===== config.mk =====
export PLATFORM = ihp-sg13g2
export DESIGN_NAME = store_buffer_ctrl_flat
export DESIGN_NICKNAME = d
export VERILOG_FILES = /design/src/rtl/sb_pkg.sv /design/src/rtl/store_buffer_ctrl_if.sv /design/src/rtl/store_buffer_ctrl_fifo.sv /design/src/rtl/store_buffer_ctrl.sv /design/src/flat_wrapper.sv
export SDC_FILE = /design/constraint.sdc
export NUM_CORES = 1
export LEC_CHECK = 0
export BUFFER_PORTS_ARGS = -buffer_cell sg13g2_buf_2
export CELL_PAD_IN_SITES_DETAIL_PLACEMENT = 1
export CELL_PAD_IN_SITES_GLOBAL_PLACEMENT = 1
export CORE_MARGIN = 24
export CORE_UTILIZATION = 55
export DETAILED_ROUTE_END_ITERATION = 10
export PLACE_DENSITY = 0.86
export SYNTH_ARGS = -nofsm -noshare
export SYNTH_HDL_FRONTEND = slang
export SYNTH_SLANG_ARGS = --single-unit

===== constraint.sdc =====
create_clock -name clk -period 2.22 [get_ports clk]
set_input_delay 0.444 -clock clk [delete_from_list [all_inputs] [get_ports clk]]
set_output_delay 0.444 -clock clk [all_outputs]
set_load 0.01 [all_outputs]

===== src/rtl/sb_pkg.sv =====
// Shared types for the store buffer: buffered entry layout, drain FSM
// state encoding and the "no bytes enabled" constant.
package sb_pkg;

  // Word-address field width for a 32-bit byte address space.
  localparam int SB_WADDR_W = 30;

  // A store with no byte lanes enabled completes its handshake but is dropped.
  localparam logic [3:0] BYTEEN_NONE = 4'b0000;

  typedef enum logic {
    SB_IDLE = 1'b0,
    SB_BUSY = 1'b1
  } sb_state_e;

  // One buffered store: word address, lane-aligned data, byte enables.
  typedef struct packed {
    logic [SB_WADDR_W-1:0] waddr;
    logic [31:0]           wdata;
    logic [3:0]            byteen;
  } sb_entry_t;

endpackage


===== src/rtl/store_buffer_ctrl_if.sv =====
// Pipeline-side and memory-side signals of the store buffer.
//
// Handshakes:
//   store : a store transfers on a rising edge where st_valid && st_ready.
//           st_ready depends only on registered occupancy.
//   memory: mem_req/mem_addr/mem_wdata/mem_byteen stay stable from the
//           first request cycle until the edge where mem_req && mem_ack;
//           that edge completes the write. mem_ack without mem_req is ignored.
//   load  : ld_stall is a combinational reply to ld_valid/ld_addr.
interface store_buffer_ctrl_if #(
  parameter int ADDR_W = 32
);
  logic              st_valid;
  logic [ADDR_W-1:0] st_addr;
  logic [31:0]       st_wdata;
  logic [3:0]        st_byteen;
  logic              st_ready;
  logic              ld_valid;
  logic [ADDR_W-1:0] ld_addr;
  logic              ld_stall;
  logic              mem_req;
  logic [ADDR_W-1:0] mem_addr;
  logic [31:0]       mem_wdata;
  logic [3:0]        mem_byteen;
  logic              mem_ack;
  logic              empty;

  // Store buffer side.
  modport slave (
    input  st_valid, st_addr, st_wdata, st_byteen, ld_valid, ld_addr, mem_ack,
    output st_ready, ld_stall, mem_req, mem_addr, mem_wdata, mem_byteen, empty
  );

  // Pipeline / memory side.
  modport master (
    output st_valid, st_addr, st_wdata, st_byteen, ld_valid, ld_addr, mem_ack,
    input  st_ready, ld_stall, mem_req, mem_addr, mem_wdata, mem_byteen, empty
  );
endinterface


===== src/rtl/store_buffer_ctrl_fifo.sv =====
// In-order storage for buffered stores. Keeps pointers, occupancy and a
// valid bit per slot, and exposes every slot for the load address compare.
module store_buf_fifo
  import sb_pkg::*;
#(
  parameter int DEPTH = 4
) (
  input  logic                     clk,
  input  logic                     rst_n_i,
  input  logic                     push_i,
  input  sb_entry_t                push_entry_i,
  input  logic                     pop_i,
  output sb_entry_t [DEPTH-1:0]    entries_o,
  output logic [DEPTH-1:0]         valid_o,
  output logic [$clog2(DEPTH):0]   count_o,
  output sb_entry_t                head_o,
  output sb_entry_t                next_o
);
  localparam int PW = $clog2(DEPTH);
  localparam int CW = PW + 1;

  sb_entry_t [DEPTH-1:0] mem_q;
  logic [DEPTH-1:0]      valid_q, valid_d;
  logic [PW-1:0]         rptr_q, wptr_q;
  logic [CW-1:0]         count_q, count_d;

  // Next occupancy and slot-valid bits from this cycle's push/pop.
  always_comb begin
    count_d = count_q;
    valid_d = valid_q;
    if (push_i && !pop_i) count_d = count_q + CW'(1);
    if (pop_i && !push_i) count_d = count_q - CW'(1);
    if (pop_i)  valid_d[rptr_q] = 1'b0;
    if (push_i) valid_d[wptr_q] = 1'b1;
  end

  // Storage, pointers (wrap by natural overflow of a power-of-two range), count.
  always_ff @(posedge clk or negedge rst_n_i) begin
    if (!rst_n_i) begin
      mem_q   <= '0;
      valid_q <= '0;
      rptr_q  <= '0;
      wptr_q  <= '0;
      count_q <= '0;
    end else begin
      if (push_i) begin
        mem_q[wptr_q] <= push_entry_i;
        wptr_q        <= wptr_q + PW'(1);
      end
      if (pop_i) rptr_q <= rptr_q + PW'(1);
      valid_q <= valid_d;
      count_q <= count_d;
    end
  end

  assign entries_o = mem_q;
  assign valid_o   = valid_q;
  assign count_o   = count_q;
  assign head_o    = mem_q[rptr_q];
  assign next_o    = mem_q[rptr_q + PW'(1)];

endmodule


===== src/rtl/store_buffer_ctrl.sv =====
// Store buffer controller: absorbs M-stage stores into a small FIFO, drains
// them one at a time over a req/ack memory bus, and stalls loads that hit a
// word still pending in the buffer.
module store_buffer_ctrl
  import sb_pkg::*;
#(
  parameter int DEPTH  = 4,
  parameter int ADDR_W = 32
) (
  input  logic                    clk,
  input  logic                    reset,
  store_buffer_ctrl_if.slave      sb,
  output sb_state_e               dbg_state_o,
  output logic [$clog2(DEPTH):0]  dbg_count_o
);
  localparam int CW = $clog2(DEPTH) + 1;

  sb_entry_t [DEPTH-1:0] entries;
  logic [DEPTH-1:0]      valid;
  logic [CW-1:0]         count;
  sb_entry_t             head, next, follow, push_entry;
  logic                  push, pop, hit;

  sb_state_e             state_q;
  logic                  mem_req_q;
  logic [ADDR_W-3:0]     mem_waddr_q;
  logic [31:0]           mem_wdata_q;
  logic [3:0]            mem_byteen_q;

  // Accept whenever not full (registered count); drop stores with no lanes.
  assign sb.st_ready = (count < CW'(DEPTH));
  assign push        = sb.st_valid && sb.st_ready && (sb.st_byteen != BYTEEN_NONE);
  assign pop         = (state_q == SB_BUSY) && sb.mem_ack;

  assign push_entry = '{waddr:  SB_WADDR_W'(sb.st_addr[ADDR_W-1:2]),
                        wdata:  sb.st_wdata,
                        byteen: sb.st_byteen};

  // Entry presented after a pop: the second-oldest if one exists, otherwise
  // the store being written this very cycle into the slot behind the head.
  assign follow = (count > CW'(1)) ? next : push_entry;

  store_buf_fifo #(.DEPTH(DEPTH)) u_fifo (
    .clk          (clk),
    .rst_n_i      (reset),
    .push_i       (push),
    .push_entry_i (push_entry),
    .pop_i        (pop),
    .entries_o    (entries),
    .valid_o      (valid),
    .count_o      (count),
    .head_o       (head),
    .next_o       (next)
  );

  // Drain FSM with registered bus outputs; back-to-back requests when more
  // entries remain after an ack.
  always_ff @(posedge clk or negedge reset) begin
    if (!reset) begin
      state_q      <= SB_IDLE;
      mem_req_q    <= 1'b0;
      mem_waddr_q  <= '0;
      mem_wdata_q  <= '0;
      mem_byteen_q <= '0;
    end else begin
      case (state_q)
        SB_IDLE: begin
          if (count != '0) begin
            state_q      <= SB_BUSY;
            mem_req_q    <= 1'b1;
            mem_waddr_q  <= head.waddr[ADDR_W-3:0];
            mem_wdata_q  <= head.wdata;
            mem_byteen_q <= head.byteen;
          end
        end
        SB_BUSY: begin
          if (sb.mem_ack) begin
            if ((count > CW'(1)) || push) begin
              mem_waddr_q  <= follow.waddr[ADDR_W-3:0];
              mem_wdata_q  <= follow.wdata;
              mem_byteen_q <= follow.byteen;
            end else begin
              state_q      <= SB_IDLE;
              mem_req_q    <= 1'b0;
              mem_waddr_q  <= '0;
              mem_wdata_q  <= '0;
              mem_byteen_q <= '0;
            end
          end
        end
        default: state_q <= SB_IDLE;
      endcase
    end
  end

  // Parallel word-address compare against every registered valid entry.
  always_comb begin
    hit = 1'b0;
    for (int i = 0; i < DEPTH; i++) begin
      if (valid[i] && (entries[i].waddr == SB_WADDR_W'(sb.ld_addr[ADDR_W-1:2])))
        hit = 1'b1;
    end
  end

  assign sb.ld_stall   = sb.ld_valid && hit;
  assign sb.mem_req    = mem_req_q;
  assign sb.mem_addr   = {mem_waddr_q, 2'b00};
  assign sb.mem_wdata  = mem_wdata_q;
  assign sb.mem_byteen = mem_byteen_q;
  assign sb.empty      = (count == '0) && (state_q == SB_IDLE);
  assign dbg_state_o   = state_q;
  assign dbg_count_o   = count;

endmodule


===== src/flat_wrapper.sv =====
// flat-port wrapper written by rule: the top's interface ports become plain ports
module store_buffer_ctrl_flat import sb_pkg::*;
#(
  parameter int DEPTH  = 4,
  parameter int ADDR_W = 32
)
  (clk, reset, dbg_state_o, dbg_count_o, sb_st_valid, sb_st_addr, sb_st_wdata, sb_st_byteen, sb_ld_valid, sb_ld_addr, sb_mem_ack, sb_st_ready, sb_ld_stall, sb_mem_req, sb_mem_addr, sb_mem_wdata, sb_mem_byteen, sb_empty);
  store_buffer_ctrl_if #(.ADDR_W(ADDR_W)) sb_i ();
  input  logic clk;
  input  logic reset;
  output sb_state_e dbg_state_o;
  output logic [$clog2(DEPTH):0] dbg_count_o;
  input wire logic [$bits(sb_i.st_valid)-1:0] sb_st_valid;
  input wire logic [$bits(sb_i.st_addr)-1:0] sb_st_addr;
  input wire logic [$bits(sb_i.st_wdata)-1:0] sb_st_wdata;
  input wire logic [$bits(sb_i.st_byteen)-1:0] sb_st_byteen;
  input wire logic [$bits(sb_i.ld_valid)-1:0] sb_ld_valid;
  input wire logic [$bits(sb_i.ld_addr)-1:0] sb_ld_addr;
  input wire logic [$bits(sb_i.mem_ack)-1:0] sb_mem_ack;
  output wire logic [$bits(sb_i.st_ready)-1:0] sb_st_ready;
  output wire logic [$bits(sb_i.ld_stall)-1:0] sb_ld_stall;
  output wire logic [$bits(sb_i.mem_req)-1:0] sb_mem_req;
  output wire logic [$bits(sb_i.mem_addr)-1:0] sb_mem_addr;
  output wire logic [$bits(sb_i.mem_wdata)-1:0] sb_mem_wdata;
  output wire logic [$bits(sb_i.mem_byteen)-1:0] sb_mem_byteen;
  output wire logic [$bits(sb_i.empty)-1:0] sb_empty;
  assign sb_i.st_valid = sb_st_valid;
  assign sb_i.st_addr = sb_st_addr;
  assign sb_i.st_wdata = sb_st_wdata;
  assign sb_i.st_byteen = sb_st_byteen;
  assign sb_i.ld_valid = sb_ld_valid;
  assign sb_i.ld_addr = sb_ld_addr;
  assign sb_i.mem_ack = sb_mem_ack;
  assign sb_st_ready = sb_i.st_ready;
  assign sb_ld_stall = sb_i.ld_stall;
  assign sb_mem_req = sb_i.mem_req;
  assign sb_mem_addr = sb_i.mem_addr;
  assign sb_mem_wdata = sb_i.mem_wdata;
  assign sb_mem_byteen = sb_i.mem_byteen;
  assign sb_empty = sb_i.empty;
  store_buffer_ctrl #(.DEPTH(DEPTH), .ADDR_W(ADDR_W)) u_core (.clk(clk), .reset(reset), .sb(sb_i), .dbg_state_o(dbg_state_o), .dbg_count_o(dbg_count_o));
endmodule

==> run_results.csv, run 1 <==
group,metric,value,unit
final_layout,drive_above_1_share,16.4,%
routing,wl_metal2,43700,um
critical_path,worstPathArrival,1630,ps
clock_network,clock_latency,330,ps
die,std_cell_rows,66,
placed_design,gp_congestion,0.508,
critical_path,worstSetupPathType,"reg -> out",
final_layout,post-route-util,61.7,%
die,chipWidth,301,um
final_layout,antenna_cells,0,
placed_design,dp_hpwl,60300,um
critical_path,reg2reg_slack,510,ps
routing,vias_per_cell,7.59,
pwr,power.density,775,nW/um^2
clock_network,htreeDepth,3,
routing,drt_iter0_drc,1030,
sta,finalSetupTns,0,ps
routing,routed-wl-metal4,2820,um
outcome,status,"complete, no violations",
sta,drv_fanout,0,
flow_run,max_cap_violations,0,
grt,gr-usage-all-layers,11.3,%
clock_network,cts_tree,"built",
synthesis,synth_simple_gate_area_share,5.29,%
synthesis,synthMuxAreaShare,31.1,%
clock_network,post-cts-setup-buffers,0,
synthesis,syn_area,35200,sq um
clock_network,holdBufCountCts,0,
sta,slew_viol_final,0,
grt,antenna_found_initial,0,
grt,grt.overflow.total,0,
pwr,power,30.2,mW
critical_path,end_kind,"output port",
placed_design,port_buffers,174,
final_layout,area_growth,10.5,%
sta,tightest_slew,372,ps
clock_network,cts_sinks,343,
routing,antenna_left,0,
sta,setup_viol,0,
synthesis,ys_ff_latch,343,
synthesis,synth_compound_gate_area_share,4.03,%
clock_network,cts_root_buf,"buf_8",
synthesis,synth_cell_type_count,31,
routing,totalWireLength,79800,um
worst_hold_path,hold_depth,2,
worst_hold_path,hold_path.class,"reg -> reg",
routing,metal3_wirelength,33200,um
critical_path,timing.critical_path.from_type,"flop",
die,dieHeight,301,um
die,core,63100,sq um
routing,num_vias,13397,
die,taps,0,
pwr,ir_drop,15.3,mV
routing,drtPass1Iterations,5,
sta,min_period,2080,ps
grt,grt_pass1_vias,14104,
synthesis,synth_comb_area_leader,"multiplexers",
clock_network,cts.repair.resized,0,
grt,grt_start_max_net_pins,9,
critical_path,required,1780,ps
sta,finalHoldViolations,0,
critical_path,r2r_end,"u_core.mem_waddr_q[29]",
synthesis,synth-xor-area-share,5.19,%
die,die-area,90700,sq um
pwr,leakagePower,1660,nW
clock_network,cts_made_buffers,52,
die,start_util,55.8,%
die,ioPinCount,181,
sta,rsz0062_at_grt,"false",
sta,relSlewSlack,85.2,%
routing,avgRoutedWirePerCell,45.2,um
critical_path,crit_fanout,4,
worst_hold_path,whs_endpoint,"u_core.sb.mem_byteen[2]",
critical_path,reg2reg_depth,6,
synthesis,synth_seq_area_share,47.7,%
sta,max_clock_freq,0.482,GHz
worst_hold_path,min-delay-start,"u_core.sb.mem_byteen[2]",
clock_network,clk_pin_slew_worst_paths,30,ps
synthesis,syn_inst,1503,
synthesis,yosys_warnings,1,
final_layout,final_nets,1867,
clock_network,clockBufferDepth,3,
sta,post-route-period-util,93.5,%
routing,drc,0,
critical_path,timing.rr.start,"u_core.u_fifo.rptr_q[0]",
grt,grt_pass1_wl,117000,um
sta,fin_skew,18.3,ps
sta,whs,283,ps
synthesis,avgSynthCellArea,23.4,sq um
[per-stage QoR]
step | worst slack, ps | area, sq um | cells
2_1_floorplan | 627 | 35200 | 1504
3_3_place_gp | 246 | 36500 | 1708
3_5_place_dp | 267 | 36500 | 1708
4_1_cts | 176 | 38900 | 1766
5_1_grt | 44.4 | 38900 | 1766
6_report | 144 | 38900 | 1766
[sequential cells by signal (all words and copies together), names as in the netlist]
register,cells
u_core.u_fifo.rptr_q,2
u_core.dbg_state_o,1
u_core.u_fifo.count_o,3
u_core.mem_waddr_q,30
u_core.u_fifo.wptr_q,2
u_core.sb.mem_byteen,4
u_core.u_fifo.valid_o,4
u_core.sb.mem_req,1
u_core.u_fifo.entries_o,264
u_core.sb.mem_wdata,32
[report_power, final]
part | total [mW] | internal (mW) | switching [mW]
logic | 10.5 | 6.23 | 4.25
registers | 14.4 | 12.5 | 1.87
clock network | 5.27 | 3.42 | 1.84
[synthesized netlist by cell type]
cell type / count / area [sq um]
a21o_1: 1 / 12.7
a21oi_1: 64 / 581
a22oi_1: 66 / 716
and2_1: 63 / 572
buf_1: 123 / 893
buf_16: 4 / 181
buf_2: 46 / 417
buf_4: 13 / 189
buf_8: 27 / 637
dfrbpq_1: 343 / 16800
inv_1: 5 / 27.2
mux2_1: 327 / 5930
mux4_1: 132 / 5030
nand2_1: 21 / 152
nand2_2: 1 / 10.9
nand2b_1: 3 / 27.2
nand3_1: 14 / 127
nand4_1: 28 / 305
nor2_1: 65 / 472
nor2_2: 1 / 10.9
nor2b_1: 2 / 18.1
nor2b_2: 1 / 12.7
nor3_1: 1 / 9.07
nor3_2: 1 / 16.3
nor4_1: 9 / 98.0
o21ai_1: 12 / 109
or2_1: 2 / 18.1
or4_2: 1 / 16.3
tielo: 1 / 7.26
xnor2_1: 125 / 1810
xor2_1: 1 / 14.5
[critical path: stages, from the launching register on]
cell	delay (ps)
dfrbpq_1	230
xnor2_1	200
nand4_1	200
nor4_1	270
a22oi_1	140
a21oi_1	150
buf_2	130
[cells by family after synthesis]
| family | after synthesis |
|---|---|
| muxes | 459 |
| buffers and inverters | 218 |
| and+or+nand+nor | 213 |
| xor gates and xnor gates | 126 |
| other | 1 |
| AOI/OAI and AO/OA | 143 |
| DFF | 343 |
[cell usage in the layout (no fill, tap or decap)]
| master | instances |
|---|---|
| tielo | 2 |
| nor2_2 | 1 |
| nand4_1 | 28 |
| nand2_2 | 1 |
| inv_1 | 6 |
| mux4_1 | 132 |
| nor3_2 | 1 |
| nor3_1 | 1 |
| nor2b_2 | 1 |
| nor2b_1 | 2 |
| nor4_1 | 9 |
| a21o_1 | 1 |
| buf_16 | 48 |
| and2_1 | 63 |
| o21ai_1 | 12 |
| dfrbpq_1 | 343 |
| buf_4 | 12 |
| a22oi_1 | 66 |
| nand2b_1 | 3 |
| xnor2_1 | 125 |
| or4_2 | 1 |
| nor2_1 | 65 |
| buf_2 | 208 |
| nand2_1 | 21 |
| a21oi_1 | 64 |
| xor2_1 | 1 |
| buf_8 | 16 |
| buf_1 | 190 |
| or2_1 | 2 |
| mux2_1 | 327 |
| nand3_1 | 14 |
[area by class of cell]
class                      count  area (sq um)
sequential                   343         16800
fill                        3464         24200
clock buffer                  57          2390
multi-input combinational    941         16100
clock inverter                 1          5.44
tie                            2          14.5
timing repair buffer         417          3610
inverter                       5          27.2
[how the worst max path moves through the flow]
stage                  endpoint                          from  depth (start not counted)
floorplan           sb_ld_stall                sb_ld_addr[31]                          6
global placement    sb_ld_stall                 sb_ld_addr[4]                          7
detailed placement  sb_ld_stall                 sb_ld_addr[4]                          7
CTS                 sb_ld_stall   u_core.u_fifo.entries_o[37]                          6
global route        sb_ld_stall   u_core.u_fifo.entries_o[37]                          6
finish              sb_ld_stall  u_core.u_fifo.entries_o[103]                          6
[layer usage]
| layer | global-route usage [%] | part of all wire, % |
|---|---|---|
| Metal5 | 0 | 0.11 |
| Metal4 | 0.483 | 3.5 |
| Metal3 | 16.5 | 42 |
| Metal2 | 29.4 | 55 |
Note: power is estimated with default switching activity, not from simulation.
==> inputs of run 2 (changes only) <==
- RECOVER_POWER: unset -> 100
==> run 2 against run 1 <==
Non-clock buffer count unchanged. Sequential share of layout area up 0.42 points. Via count up 0.23%. Flip-flop and latch count unchanged. First-iteration DRC count down 12%. Largest power group unchanged. Highest routed layer unchanged.
==> run_results.csv, run 2 (same netlist as run 1, synthesis figures left out) <==
group,metric,value,unit
final_layout,final_common_cell,"dfrbpq_1",
placed_design,place_area,36500,sq um
pwr,power.density,776,nW/um^2
placed_design,dp_hpwl,60300,um
placed_design,port_buffers,174,
final_layout,fillers,3503,
worst_hold_path,min-delay-start,"u_core.sb.mem_byteen[2]",
clock_network,cts_root_buf,"buf_8",
sta,finalHoldViolations,0,
routing,drc,0,
final_layout,largest_reg_flops,264,
worst_hold_path,whs_endpoint,"u_core.sb.mem_byteen[2]",
grt,grt_pass1_wl,117000,um
clock_network,clk_pin_slew_worst_paths,30,ps
die,std_cell_rows,66,
critical_path,reg2reg_slack,250,ps
sta,min_period,2060,ps
final_layout,final_cell_area,38500,sq um
die,dieHeight,301,um
final_layout,drive_above_1_share,9.68,%
die,taps,0,
sta,timing.final.ws_setup,158,ps
final_layout,final_nets,1867,
routing,drt_iter0_drc,911,
clock_network,htreeDepth,3,
sta,fin_skew,17.3,ps
clock_network,post-cts-setup-buffers,0,
outcome,status,"complete, no violations",
placed_design,dpl.cell_count,1708,
clock_network,clock_latency,330,ps
grt,antenna_found_initial,0,
clock_network,cts_made_buffers,52,
final_layout,area_growth,9.41,%
sta,tightest_slew,377,ps
worst_hold_path,hold_depth,2,
routing,avgRoutedWirePerCell,45.2,um
routing,antenna_left,0,
clock_network,cts_tree,"built",
critical_path,required,1780,ps
die,ioPinCount,181,
sta,max_clock_freq,0.485,GHz
sta,finalSetupTns,0,ps
placed_design,place_ws,267,ps
sta,relSlewSlack,85.0,%
grt,grt_pass1_vias,14104,
clock_network,holdBufCountCts,0,
critical_path,reg2reg_depth,7,
critical_path,worstSetupPathType,"reg -> out",
die,die-area,90700,sq um
final_layout,layout_common_cells,"343 x dfrbpq_1, 327 x mux2_1, 304 x buf_1, 132 x mux4_1, 125 x xnor2_1",
final_layout,fin_cells,1766,
grt,grt_start_max_net_pins,9,
clock_network,clockBufferDepth,3,
die,core,63100,sq um
sta,drv_fanout,0,
grt,gr-usage-all-layers,11.3,%
critical_path,timing.critical_path.from_type,"flop",
sta,post-route-period-util,92.9,%
critical_path,timing.rr.start,"u_core.u_fifo.rptr_q[1]",
critical_path,end_kind,"output port",
flow_run,max_cap_violations,0,
pwr,power,29.9,mW
die,start_util,55.8,%
clock_network,cts.repair.resized,0,
placed_design,gp_congestion,0.508,
final_layout,antenna_cells,0,
worst_hold_path,hold_path.class,"reg -> reg",
die,chipWidth,301,um
sta,setup_viol,0,
pwr,leakagePower,1670,nW
critical_path,worstPathArrival,1620,ps
grt,grt.overflow.total,0,
critical_path,r2r_end,"u_core.sb.mem_wdata[22]",
routing,totalWireLength,79700,um
routing,vias_per_cell,7.60,
sta,slew_viol_final,0,
sta,rsz0062_at_grt,"false",
clock_network,cts_sinks,343,
critical_path,crit_fanout,4,
pwr,ir_drop,15.0,mV
routing,num_vias,13428,
routing,drtPass1Iterations,4,
[run 2: cell count changes in the layout (fill, tap and decap cells not counted)]
cell | previous run | this run
buf_1 | 190 | 304
buf_2 | 208 | 110
buf_4 | 12 | 3
buf_8 | 16 | 9
nand2_1 | 21 | 22
nand2_2 | 1 | 0
nor2_1 | 65 | 66
nor2_2 | 1 | 0
nor2b_1 | 2 | 3
nor2b_2 | 1 | 0
nor3_1 | 1 | 2
nor3_2 | 1 | 0
[run 2: area by class of cell]
cell class	count	area, sq um	share of cell area (%)
Inverter	5	27.2	0.0706
Clock inverter	1	5.44	0.0141
Tie cell	2	14.5	0.0377
Timing Repair Buffer	417	3250	8.43
Sequential cell	343	16800	43.6
Multi-Input combinational cell	941	16100	41.7
Clock buffer	57	2390	6.20
[run 2: routing by layer]
layer	part of all wire, %	track usage [%]	wire, um
Metal3	42	16.5	33300
Metal2	55	29.4	43600
Metal5	0.031	0	25
Metal4	3.5	0.483	2820
[run 2: worst max-delay path by stage]
stage | start | endpoint | cells past startpoint
detailed placement | sb_ld_addr[4] | sb_ld_stall | 7
CTS | u_core.u_fifo.entries_o[37] | sb_ld_stall | 6
global placement | sb_ld_addr[4] | sb_ld_stall | 7
global route | u_core.u_fifo.entries_o[37] | sb_ld_stall | 6
floorplan | sb_ld_addr[31] | sb_ld_stall | 6
finish | u_core.u_fifo.entries_o[103] | sb_ld_stall | 6
[run 2: metrics by stage]
stage          hold slack (ps)  util [%]
2_1_floorplan              266         -
3_3_place_gp               273      57.9
3_5_place_dp               277      57.9
4_1_cts                    285      61.7
5_1_grt                    290      61.1
6_report                   279      61.1
[run 2: where the power goes]
group | total [mW] | switching, mW | internal [mW]
sequential | 14.4 | 1.85 | 12.5
clock | 5.26 | 1.84 | 3.42
combinational | 10.3 | 4.21 | 6.04
[run 2: worst max-delay path, stage by stage (launching register included)]
cell and delay, ps:
dfrbpq_1 220, xnor2_1 190, nand4_1 190, nor4_1 270, a22oi_1 140, a21oi_1 150
buf_1 130
